$ cat src/rtl/chunked_addsub_if.sv
// Start/done handshake, operands and status flags of the chunked add/subtract unit.
// The master side issues operations; the slave side is the arithmetic block.
interface chunked_addsub_if #(
  parameter int WIDTH = 32
);
  logic             start;
  logic             sub;
  logic [WIDTH-1:0] a;
  logic [WIDTH-1:0] b;
  logic             busy;
  logic             done;
  logic [WIDTH-1:0] result;
  logic             c_out;
  logic             overflow;
  logic             zero;

  modport master (
    output start, sub, a, b,
    input  busy, done, result, c_out, overflow, zero
  );

  modport slave (
    input  start, sub, a, b,
    output busy, done, result, c_out, overflow, zero
  );
endinterface

$ cat src/rtl/chunked_addsub.sv
// Multi-cycle add/subtract: CHUNK bits per clock with a registered inter-chunk carry.
// Results and flags update only on the completion edge, together with a one-cycle done pulse.
module chunked_addsub #(
  parameter int WIDTH = 32,
  parameter int CHUNK = 8
) (
  input logic             clk,
  input logic             rst,
  chunked_addsub_if.slave bus
);
  localparam int N  = WIDTH / CHUNK;
  localparam int IW = (N > 1) ? $clog2(N) : 1;

  typedef enum logic {S_IDLE, S_RUN} state_t;

  state_t           r_state;
  state_t           w_state_nxt;
  logic [WIDTH-1:0] r_a;
  logic [WIDTH-1:0] r_b;
  logic [WIDTH-1:0] r_acc;
  logic [WIDTH-1:0] r_result;
  logic [IW-1:0]    r_idx;
  logic             r_carry;
  logic             r_done;
  logic             r_c_out;
  logic             r_ovf;
  logic             r_zero;

  logic [CHUNK+1:0] w_rip;
  logic [CHUNK-1:0] w_sum;
  logic             w_cout;
  logic             w_cin_msb;
  logic             w_last;
  logic [WIDTH-1:0] w_acc_nxt;

  // Per-bit ripple over one slice; returns {carry into slice MSB, carry out, sum}.
  function automatic logic [CHUNK+1:0] ripple(input logic [CHUNK-1:0] x,
                                              input logic [CHUNK-1:0] y,
                                              input logic             cin);
    logic             c;
    logic             cm;
    logic [CHUNK-1:0] s;
    c  = cin;
    cm = cin;
    s  = '0;
    for (int k = 0; k < CHUNK; k++) begin
      s[k] = x[k] ^ y[k] ^ c;
      cm   = c;
      c    = (x[k] & y[k]) | (c & (x[k] ^ y[k]));
    end
    return {cm, c, s};
  endfunction

  always_comb begin
    w_rip     = ripple(r_a[int'(r_idx)*CHUNK +: CHUNK], r_b[int'(r_idx)*CHUNK +: CHUNK], r_carry);
    w_sum     = w_rip[CHUNK-1:0];
    w_cout    = w_rip[CHUNK];
    w_cin_msb = w_rip[CHUNK+1];
    w_last    = (r_idx == IW'(N - 1));
    w_acc_nxt = r_acc;
    w_acc_nxt[int'(r_idx)*CHUNK +: CHUNK] = w_sum;
  end

  always_comb begin
    w_state_nxt = r_state;
    case (r_state)
      S_IDLE:  if (bus.start) w_state_nxt = S_RUN;
      S_RUN:   if (w_last)    w_state_nxt = S_IDLE;
      default: w_state_nxt = S_IDLE;
    endcase
  end

  always_ff @(posedge clk) begin
    if (rst) begin
      r_state  <= S_IDLE;
      r_a      <= '0;
      r_b      <= '0;
      r_acc    <= '0;
      r_result <= '0;
      r_idx    <= '0;
      r_carry  <= 1'b0;
      r_done   <= 1'b0;
      r_c_out  <= 1'b0;
      r_ovf    <= 1'b0;
      r_zero   <= 1'b0;
    end else begin
      r_state <= w_state_nxt;
      r_done  <= 1'b0;
      case (r_state)
        S_IDLE: begin
          // Subtraction is a + ~b + 1: invert B once here and seed the carry with sub.
          if (bus.start) begin
            r_a     <= bus.a;
            r_b     <= bus.b ^ {WIDTH{bus.sub}};
            r_carry <= bus.sub;
            r_idx   <= '0;
          end
        end
        S_RUN: begin
          r_acc   <= w_acc_nxt;
          r_carry <= w_cout;
          if (w_last) begin
            r_idx    <= '0;
            r_result <= w_acc_nxt;
            r_c_out  <= w_cout;
            r_ovf    <= w_cin_msb ^ w_cout;
            r_zero   <= (w_acc_nxt == '0);
            r_done   <= 1'b1;
          end else begin
            r_idx <= r_idx + 1'b1;
          end
        end
        default: ;
      endcase
    end
  end

  assign bus.busy     = (r_state == S_RUN);
  assign bus.done     = r_done;
  assign bus.result   = r_result;
  assign bus.c_out    = r_c_out;
  assign bus.overflow = r_ovf;
  assign bus.zero     = r_zero;
endmodule

$ cat src/flat_wrapper.sv
// flat-port wrapper written by rule: the top's interface ports become plain ports
module chunked_addsub_flat 
#(
  parameter int WIDTH = 32,
  parameter int CHUNK = 8
)
  (clk, rst, bus_start, bus_sub, bus_a, bus_b, bus_busy, bus_done, bus_result, bus_c_out, bus_overflow, bus_zero);
  chunked_addsub_if #(.WIDTH(WIDTH)) bus_i ();
  input logic clk;
  input logic rst;
  input wire logic [$bits(bus_i.start)-1:0] bus_start;
  input wire logic [$bits(bus_i.sub)-1:0] bus_sub;
  input wire logic [$bits(bus_i.a)-1:0] bus_a;
  input wire logic [$bits(bus_i.b)-1:0] bus_b;
  output wire logic [$bits(bus_i.busy)-1:0] bus_busy;
  output wire logic [$bits(bus_i.done)-1:0] bus_done;
  output wire logic [$bits(bus_i.result)-1:0] bus_result;
  output wire logic [$bits(bus_i.c_out)-1:0] bus_c_out;
  output wire logic [$bits(bus_i.overflow)-1:0] bus_overflow;
  output wire logic [$bits(bus_i.zero)-1:0] bus_zero;
  assign bus_i.start = bus_start;
  assign bus_i.sub = bus_sub;
  assign bus_i.a = bus_a;
  assign bus_i.b = bus_b;
  assign bus_busy = bus_i.busy;
  assign bus_done = bus_i.done;
  assign bus_result = bus_i.result;
  assign bus_c_out = bus_i.c_out;
  assign bus_overflow = bus_i.overflow;
  assign bus_zero = bus_i.zero;
  chunked_addsub #(.WIDTH(WIDTH), .CHUNK(CHUNK)) u_core (.clk(clk), .rst(rst), .bus(bus_i));
endmodule
$ cat config.mk
export PLATFORM = ihp-sg13g2
export DESIGN_NAME = chunked_addsub_flat
export DESIGN_NICKNAME = d
export VERILOG_FILES = /design/src/rtl/chunked_addsub_if.sv /design/src/rtl/chunked_addsub.sv /design/src/flat_wrapper.sv
export SDC_FILE = /design/constraint.sdc
export NUM_CORES = 1
export LEC_CHECK = 0
export ABC_AREA = 1
export BUFFER_PORTS_ARGS = -buffer_cell sg13g2_buf_2
export CAP_MARGIN = 20
export CORE_MARGIN = 25
export CORE_UTILIZATION = 35
export DETAILED_ROUTE_END_ITERATION = 7
export PLACE_DENSITY_LB_ADDON = 0.25
export RECOVER_POWER = 100
export SYNTH_ARGS = -nofsm -noshare
export SYNTH_HDL_FRONTEND = slang
export SYNTH_SLANG_ARGS = --single-unit
$ cat constraint.sdc
create_clock -name clk -period 5.7 [get_ports clk]
set_input_delay 1.71 -clock clk [delete_from_list [all_inputs] [get_ports clk]]
set_output_delay 1.71 -clock clk [all_outputs]
set_load 0.05 [all_outputs]
# [After elaboration in Yosys (flattened, before gate mapping)]
# Index checks and enable logic that the tools add are counted.
[word_totals] elab_cells=76 out_inout_bits=37 input_bits=68 register_bits=136
[classes] reduce_logical=4 shift=4 n_mux=10 add_sub_neg=2 eq_ne=2 bitwise=43
[op_table] operator="$shiftx 32x6->8" n=2
[op_table] operator="$neg 5->33" n=1
[op_table] operator="$shift 8x33->32 const A" n=1
[op_table] operator="$shiftx 8x33->32" n=1
[op_table] operator="$bwmux 32" n=1
[op_table] operator="$logic_not 32->1" n=1
[op_table] operator="$xor 32x32->32" n=1
[op_table] operator="$xor 1x1->1" n=17
[op_table] operator="$and 1x1->1" n=16
[op_table] operator="$or 1x1->1" n=8
[op_table] operator="$mux 1" n=4
[op_table] operator="$mux 2" n=2
[op_table] operator="$pmux 1 s2" n=2
[op_table] operator="$pmux 2 s2" n=1
[op_table] operator="$reduce_and 2->1" n=2
[op_table] operator="$add 2x1->2 const B" n=1
[op_table] operator="$eq 2x2->1 const B" n=1
[op_table] operator="$ne 2x2->1 const B" n=1
[op_table] operator="$reduce_or 2->1" n=1
[op_table] operator="$not 1->1" n=1

# [Depth between registers and ports, before layout]
# Gate-level depths: netlist of run 1.
[depth] depth_word=20 ltp_mapped=28 mapped_depth_nobuf=26

# [Worst setup path before layout of run 1]
# No wires, ideal clock.
[synth_timing] kind="input-to-reg" start="input rst" end="register u_core.r_zero, in the netlist u_core.bus.zero" slack_ns=2.686 required_ns=5.582 n_path_buf=1 stages=19 t_arrival_ns=2.897 cell_sequence="buf_1 -> nor2_2 -> inv_4 -> nor2_1 -> nor2b_1 -> nand3_1 -> nor2_1 -> nand2_1 -> nor2_1 -> nand2_1 -> nor2_2 -> nand2_1 -> nor2_1 -> nand3_1 -> nor2_2 -> nand3_1 -> nor2_1 -> nand2_2 -> nand2_2"
[synth_rtl] element="start, declared" line="flat_wrapper.sv:10" rtl="input logic rst;"
[synth_rtl] element="end signal, assigned" line="chunked_addsub.sv:107" rtl="r_zero <= (w_acc_nxt == '0);"
[synth_rtl] element="end, declared" line="chunked_addsub.sv:27" rtl="logic r_zero;"

# [Worst setup path after layout of run 1]
[layout_timing] start="input bus_start" end="register u_core.r_b[30]"
[layout_via] elab_chain_cells=1
[layout_rtl] element="start, declared" line="flat_wrapper.sv:11" rtl="input wire logic [$bits(bus_i.start)-1:0] bus_start;"
[layout_rtl] element="$reduce_and 2->1 (no source line)"
[layout_rtl] element="end signal, assigned" line="chunked_addsub.sv:94" rtl="r_b <= bus.b ^ {WIDTH{bus.sub}};"
[layout_rtl] element="end, declared" line="chunked_addsub.sv:19" rtl="logic [WIDTH-1:0] r_b;"
# No other way between the ends.
# A chain may end at the register's enable or synchronous reset.

==> results of run 1 <==
[worst register-to-register path, stage delays in order, from the launching register on]
cell and delay (ns):
dfrbpq_1 0.22, buf_1 0.17, nor2_1 0.19, buf_1 0.23
nand2_1 0.08, o21ai_1 0.10, nor2_1 0.12, xnor2_1 0.17
o21ai_1 0.14, nand2_2 0.06, nand2_1 0.09, nand2_2 0.06
nand2_1 0.06, nand2_1 0.07, nand2_1 0.06, nand2_1 0.08
nand2_2 0.04, nand2_1 0.15, and2_1 0.16, a21oi_1 0.20
nand3_1 0.12, nor2_1 0.09, nand2_2 0.05, nand2_1 0.03
[through the flow]
stage	utilization (%)	hold slack, ns
2_1_floorplan	-	0.296
5_1_grt	45.5	0.298
4_1_cts	45.8	0.289
6_report	45.5	0.285
3_3_place_gp	41.3	0.277
3_5_place_dp	41.3	0.282
[final cells by class]
cell class / instances / share of cell area, %
sequential: 128 / 41.2
multi-input combinational: 504 / 30.8
clock buffer: 49 / 9.89
timing repair buffer: 173 / 9.03
tie: 128 / 6.11
inverter: 76 / 2.97
[layer usage]
metal	vias up	part of all wire (%)
Metal5	-	0.047
Metal4	4	1.4
Metal1	3084	-
Metal2	2482	49
Metal3	48	49
[power breakdown]
| group | internal [µW] | switching [µW] |
|---|---|---|
| Sequential | 1280 | 20.0 |
| Combinational | 77.9 | 154 |
| Clock | 830 | 332 |
| Total | 2190 | 506 |
[path summary, 6_finish.rpt]
check | cells after the start | from | slack [ns] | to
worst max-delay path | 10 | bus_start | 2.79 | u_core.r_b[30]
worst min-delay path | 2 | u_core.bus.result[14] | 0.29 | u_core.bus.result[14]
worst max register to register | 23 | u_core.r_idx[1] | 2.86 | u_core.bus.zero
worst min register to register | 2 | u_core.bus.result[14] | 0.29 | u_core.bus.result[14]
[sequential cells by signal, indices dropped and copies added (netlist names)]
name,count
u_core.r_a,32
u_core.bus.c_out,1
u_core.bus.done,1
u_core.bus.overflow,1
u_core.bus.result,32
u_core.r_b,32
u_core.bus.zero,1
u_core.r_carry,1
u_core.r_idx,2
u_core.r_acc,24
u_core.bus.busy,1
[placed cells by master, fill, tap and decap left out, types with 11 or more instances in the layout]
cell type,count
a21oi_1,107
a22oi_1,14
buf_1,108
buf_16,16
buf_2,65
buf_8,33
dfrbpq_1,128
inv_1,71
nand2_1,100
nand2_2,14
nand2b_1,11
nand3_1,30
nor2_1,24
o21ai_1,134
tiehi,128
xnor2_1,40
[Yosys cell counts (2+ instances only)]
master	n	area [µm²]
o21ai_1	134	1220
dfrbpq_1	128	6270
a21oi_1	107	971
nand2_1	91	660
inv_1	70	381
buf_1	49	356
xnor2_1	40	581
nand3_1	30	272
nand2_2	23	250
nor2_1	21	152
a22oi_1	14	152
nand2b_1	11	99.8
nor2_2	10	109
nor2b_1	10	90.7
xor2_1	4	58.1
buf_8	3	70.8
a221oi_1	2	29.0
and2_1	2	18.1
buf_16	2	90.7
buf_4	2	29.0
inv_2	2	14.5
inv_4	2	21.8
inv_8	2	36.3
[kinds of logic (layout without fill, tap and decap cells)]
logic type	count (synthesis)	after routing	synth area share (%)
buf+inv	132	298	8.33
simple gates	202	202	14.2
xor+xnor	44	44	5.32
compound gates	258	258	19.9
other cells	1	128	0.0605
flops	128	128	52.3
==> results.cfg, run 1 <==
[sta]
worst_slew_pin_slew_ns = 0.420
drv_fanout = 1
finalCritPeriodShare_pct = 51.0
final_max_slew_viol_count = 0
fin_skew_ns = 0.00924
fin_crit_ns = 2.91
rsz0062_at_grt = false
tns_ns = 0
hold_violations = 0
relSlewSlack_pct = 83.2
setup_violations = 0
fmax_ghz = 0.344
layout_setup_ws_ns = 2.79

[global_routing]
grt_pass1_vias = 6041
globalRoutemetal3Util_pct = 11.5
grt_max_degree = 17
track_usage_pct = 6.37
grt_use_metal2_pct = 14.2
top_usage_layer = Metal2
use_metal4_pct = 0
antenna_found_initial = 0
overflow = 0
grt_pass1_wl_um = 39700

[floorplanning]
dieArea_um2 = 55300
start_util_pct = 35.9
taps = 0
pin_count = 105
fp.dieH_um = 235
fp-row-count = 48
core-area_um2 = 33400
die_w_um = 235

[drt]
drt_iter0_markers = 245
dr_wl_metal3_um = 12700
first_pass_iters = 4
wirelength_um = 25700
wl_per_cell_um = 24.3
wl_metal2_um = 12600
wl_metal4_um = 363
vias_per_cell = 5.31
ant_nets = 0
via_count = 5618
drc = 0

[clock_network]
clkSinkCount = 128
cts_root_buf = buf_8
cts_buffers = 49
clock_latency_ns = 0.37
cts_tree = built
cts_setup_buffers = 0
cts_resized = 0
h-tree-depth = 5
postCtsHoldBufs = 0
path_clk_slew_ns = 0.02
cts_max_path_buffers = 3

[critical_path]
worstSetupPathType = input port to flop
critPathTopFamily = buffers and inverters
cp_data_required_time_ns = 5.94
end_kind = flop
crit_path_frequent_cell = buf_1
crit_buf_inv = 7
cpPeakStageDelay_ns = 0.19
cp_max_fo = 8
crit_chain = buf_1, nor2b_1, buf_1, buf_1, buf_1, buf_1, buf_1, buf_1, o21ai_1, a21oi_1
cp.arrival_ns = 3.15
startpoint_type = input port
cp_slowest_cell = buf_1

[finish]
fillers = 2081
diodes = 0
seqCellArea_um2 = 6270
final_nets = 1128
drive_gt1_share_pct = 13.5
area_growth_pct = 26.7
fin_area_um2 = 15200
layout.cells.non_filler = 1058
multi_input_area_um2 = 4680

[synthesis]
avgSynthCellArea_um2 = 15.7
ys_seq_area_share_pct = 52.3
ys.flop_type = dfrbpq_1
ys_ff_latch = 128
synth_warnings = 1
synth_cell_type_count = 29
netlist_area_um2 = 12000
synth_cells = 765

[place]
pre_cts_ws_ns = 2.45
placed_cells = 1009
port_buffers = 104
postPlaceCellArea_um2 = 13800
place_congestion = 0.506
hpwl_um = 20400

[pwr]
p_leak_uw = 1.21
ir_drop_v = 0.00255
p_total_uw = 2690
powerDensity_nw_per_um2 = 177

[outcome]
status = complete, but fails checks
violations = fanout limit

[hold_path]
holdCritPathClass = flop to flop

[job]
cap_violations = 0
(Power assumes the default switching activity.)
==> inputs of run 2 (changes only) <==
ABC_AREA = 0   (was 1)
clock period = 2.8 ns   (was 5.7 ns; I/O delays follow)
==> results.cfg, run 2 <==
[outcome]
status = complete, but fails checks
violations = fanout limit

[floorplanning]
fp.dieH_um = 242
fp-row-count = 50
die_w_um = 242
core-area_um2 = 36100
pin_count = 105
taps = 0
dieArea_um2 = 58400
start_util_pct = 35.6

[critical_path]
cp_max_fo = 7
worstSetupPathType = flop to flop
cp.arrival_ns = 2.73
cp_data_required_time_ns = 3.03
cpPeakStageDelay_ns = 0.36
startpoint_type = flop
cp_num_cells = 12
end_kind = flop
cp_slowest_cell = mux4_1
crit_chain = buf_1, mux4_1, o21ai_1, a21o_1, a221oi_1, nor2_1, buf_1, or4_2, nand4_1, nor3_1, nand4_1, o21ai_1
crit_buf_inv = 2
critPathTopFamily = simple AND/OR/NAND/NOR gates
r2r_cells = 12

[drt]
wl_per_cell_um = 25.2
wl_metal2_um = 15200
drc = 0
dr.max_layer_used = Metal4
vias_per_cell = 5.42
via_count = 6000
ant_nets = 0
drt_iter0_markers = 246
wl_metal4_um = 444
dr_wl_metal3_um = 12300
wirelength_um = 27900
first_pass_iters = 4

[sta]
drv_fanout = 1
final_max_slew_viol_count = 0
fin_crit_ns = 2.50
hold_violations = 0
fmax_ghz = 0.401
layout_setup_ws_ns = 0.305
fin_skew_ns = 0.0133
finalCritPeriodShare_pct = 89.1
relSlewSlack_pct = 81.2
setup_violations = 0
worst_slew_pin_slew_ns = 0.471
tns_ns = 0
rsz0062_at_grt = false
whs_ns = 0.291

[clock_network]
cts_setup_buffers = 0
cts_resized = 0
cts_max_path_buffers = 3
path_clk_slew_ns = 0.02
cts_tree = built
clkSinkCount = 128
clock_latency_ns = 0.37
postCtsHoldBufs = 0
cts_root_buf = buf_8
h-tree-depth = 5
cts_buffers = 49

[global_routing]
grt_pass1_wl_um = 43100
antenna_found_initial = 0
grt_max_degree = 17
track_usage_pct = 6.45
grt_pass1_vias = 6374
overflow = 0

[finish]
layout_commonest_cell = nand2_1
final_nets = 1176
drive_gt1_share_pct = 11.3
layout_common_cells = nand2_1 (139), nor2_1 (129), dfrbpq_1 (128), tiehi (128), buf_1 (121)
post-route-util_pct = 44.7
diodes = 0
area_growth_pct = 25.4

[hold_path]
holdCritPathClass = flop to flop
whs_path_depth = 2

[pwr]
p_total_uw = 5480
p_leak_uw = 1.32
powerDensity_nw_per_um2 = 340
ir_drop_v = 0.00610

[synthesis]
synth_common_cells = nand2_1 (139), dfrbpq_1 (128), nor2_1 (128)
avgSynthCellArea_um2 = 16.0
synth_cells = 803
netlist_top_cells_area = dfrbpq_1 (49%), nand2_1 (7.8%), nor2_1 (7.2%), a21oi_1 (7.1%), mux4_1 (4.7%)
synth_top_area_cell = dfrbpq_1
ys.flop_type = dfrbpq_1
yosysMostFrequentCell = nand2_1
ys_seq_area_share_pct = 48.7
synth_cell_type_count = 39
netlist_area_um2 = 12900
netlist.area_leader.share_pct = 48.7
synth_warnings = 1
ys_ff_latch = 128

[place]
port_buffers = 104
hpwl_um = 22500
pre_cts_ws_ns = 0.334
place_congestion = 0.511

[job]
cap_violations = 0
-- run 2: power breakdown --
| part | switching (µW) | total (µW) | internal (µW) |
|---|---|---|---|
| clock | 673 | 2360 | 1690 |
| combinational | 294 | 496 | 202 |
| sequential | 38.4 | 2620 | 2580 |
| total | 1010 | 5480 | 4470 |
-- run 2: cell type report --
type | count | area, µm²
fill | 2234 | 20000
sequential | 128 | 6270
multi-input combinational | 594 | 5840
clock buffer | 49 | 1500
timing repair buffer | 188 | 1490
tie | 128 | 929
inverter | 19 | 105
-- run 2: through the flow --
step	instances	area, µm²
global placement	1057	14700
detailed placement	1057	14700
global route	1106	16100
floorplan	930	13800
CTS	1106	16200
finish	1106	16100
-- run 2: final timing paths --
path	start	endpoint	slack, ns
max	u_core.r_idx[0]	u_core.bus.zero	0.30
min	u_core.bus.result[9]	u_core.bus.result[9]	0.29
max reg2reg	u_core.r_idx[0]	u_core.bus.zero	0.30
min reg2reg	u_core.bus.result[9]	u_core.bus.result[9]	0.29
-- run 2: logic make-up after synthesis --
group | count (synthesis) | synth area share [%]
AO/OA/AOI/OAI | 148 | 11.1
AND/OR/NAND/NOR | 382 | 24.1
flip-flops | 128 | 48.7
multiplexers | 19 | 5.18
other | 1 | 0.0564
buffers and inverters | 80 | 5.81
XOR/XNOR | 45 | 5.08
-- run 2: tightest hold or removal path, stage by stage, from the launching register on --
cell      delay (ns)
dfrbpq_1        0.17
nand2_1         0.03
a21oi_1         0.05
-- run 2: layer usage --
metal,up-vias,track usage [%]
Metal3,80,10.3
Metal1,3313,-
Metal2,2607,16.1
Metal5,-,0
Metal4,0,0
==> inputs of run 3 (changes only) <==
CORE_UTILIZATION = 40   (was 35)
==> results.cfg, run 3 (synthesized netlist as in run 2, its figures left out) <==
[sta]
final_max_slew_viol_count = 0
worst_slew_pin_slew_ns = 0.481
fin_crit_ns = 2.57
rsz0062_at_grt = false
relSlewSlack_pct = 80.8
finalCritPeriodShare_pct = 91.8
tns_ns = 0
setup_violations = 0
hold_violations = 0
fmax_ghz = 0.389
fin_skew_ns = 0.0239
drv_fanout = 1

[place]
placed_cells = 1051
postPlaceCellArea_um2 = 14700
place_congestion = 0.522
hpwl_um = 21600
port_buffers = 104

[finish]
fillers = 1854
layout_commonest_cell = nand2_1
layout.cells.non_filler = 1100
diodes = 0
area_growth_pct = 25.0
fin_area_um2 = 16100
drive_gt1_share_pct = 11.1
layout_common_cells = nand2_1 (139), nor2_1 (130), dfrbpq_1 (128), tiehi (128), buf_1 (116)
final_nets = 1170

[hold_path]
hold_path_startpoint = u_core.bus.result[5]
whs_path_depth = 2
holdCritPathClass = flop to flop

[global_routing]
grt_max_degree = 17
track_usage_pct = 7.00
grt_pass1_vias = 6377
grt_pass1_wl_um = 41800
overflow = 0
antenna_found_initial = 0

[floorplanning]
die_w_um = 229
taps = 0
dieArea_um2 = 52600
fp-row-count = 47
fp.dieH_um = 229
start_util_pct = 40.6
pin_count = 105
core-area_um2 = 31700

[drt]
wl_per_cell_um = 24.6
first_pass_iters = 4
wl_metal4_um = 571
wl_metal2_um = 14500
dr_wl_metal3_um = 11900
wirelength_um = 27000
ant_nets = 0
dr.max_layer_used = Metal5
drc = 0
vias_per_cell = 5.49
via_count = 6036
drt_iter0_markers = 307

[critical_path]
crit_buf_inv = 3
cp.arrival_ns = 2.81
startpoint = u_core.r_idx[0]
cp_max_fo = 7
cp_data_required_time_ns = 3.04
critPathTopFamily = compound AO/OA/AOI/OAI gates
r2r_start = u_core.r_idx[0]
crit_chain = buf_2, mux4_1, o21ai_1, a21o_1, a221oi_1, nor2_1, buf_1, xnor2_1, buf_1, a221oi_1, nor3_1, nand4_1, o21ai_1
startpoint_type = flop
r2r_cells = 13
cpPeakStageDelay_ns = 0.38
cp_num_cells = 13
worstSetupPathType = flop to flop
cp_slowest_cell = a221oi_1
end_kind = flop

[clock_network]
path_clk_slew_ns = 0.03
cts_tree = built
cts_buffers = 49
clkSinkCount = 128
h-tree-depth = 5
cts_resized = 0
clock_latency_ns = 0.38
cts_max_path_buffers = 3
postCtsHoldBufs = 0
cts_setup_buffers = 0
cts_root_buf = buf_8

[pwr]
p_leak_uw = 1.06
ir_drop_v = 0.00677
powerDensity_nw_per_um2 = 341

[outcome]
violations = fanout limit
status = complete, but fails checks

[job]
cap_violations = 0
run 3: cell types whose count changed in the layout (fill, tap and decap cells not counted), sizes merged:
cell | before | now
buf | 237 | 231
run 3: final cells by class:
class / instances / area, µm² / area share, %
Timing Repair Buffer: 182 / 1440 / 8.96
Sequential cell: 128 / 6270 / 39.0
Clock buffer: 49 / 1500 / 9.36
Tie cell: 128 / 929 / 5.78
Multi-Input combinational cell: 594 / 5830 / 36.2
Inverter: 19 / 105 / 0.655
run 3: metrics by stage:
stage / setup slack (ns) / utilization, % / hold WS, ns / power (µW)
6_report: 0.230 / 50.7 / 0.292 / 5480
5_1_grt: 0.0498 / 50.7 / 0.278 / 5670
4_1_cts: 0.301 / 50.9 / 0.271 / 5500
3_5_place_dp: 0.265 / 46.2 / 0.290 / 3120
3_3_place_gp: 0.355 / 46.2 / 0.288 / 3120
2_1_floorplan: 0.815 / - / 0.277 / 2990
run 3: worst min-delay path, delay by kind of cell, from the launching register on:
family	cells	cell delay, ns
flip-flops	1	0.17
AO/OA/AOI/OAI	1	0.05
AND/OR/NAND/NOR	1	0.03
run 3: per-layer routing:
layer | GRT usage [%] | up-vias
Metal3 | 11.3 | 114
Metal4 | 0.0506 | 2
Metal1 | - | 3305
Metal5 | 0 | -
Metal2 | 17.3 | 2615
run 3: path summary, 6_finish.rpt:
kind / endpoint / slack [ns]
worst max-delay path: u_core.bus.zero / 0.23
worst min-delay path: u_core.bus.result[5] / 0.29
worst max register to register: u_core.bus.zero / 0.23
worst min register to register: u_core.bus.result[5] / 0.29
run 3: power breakdown:
group | switching, µW | total, µW | internal, µW
Clock | 681 | 2370 | 1690
Sequential | 40.8 | 2620 | 2580
Combinational | 285 | 485 | 200
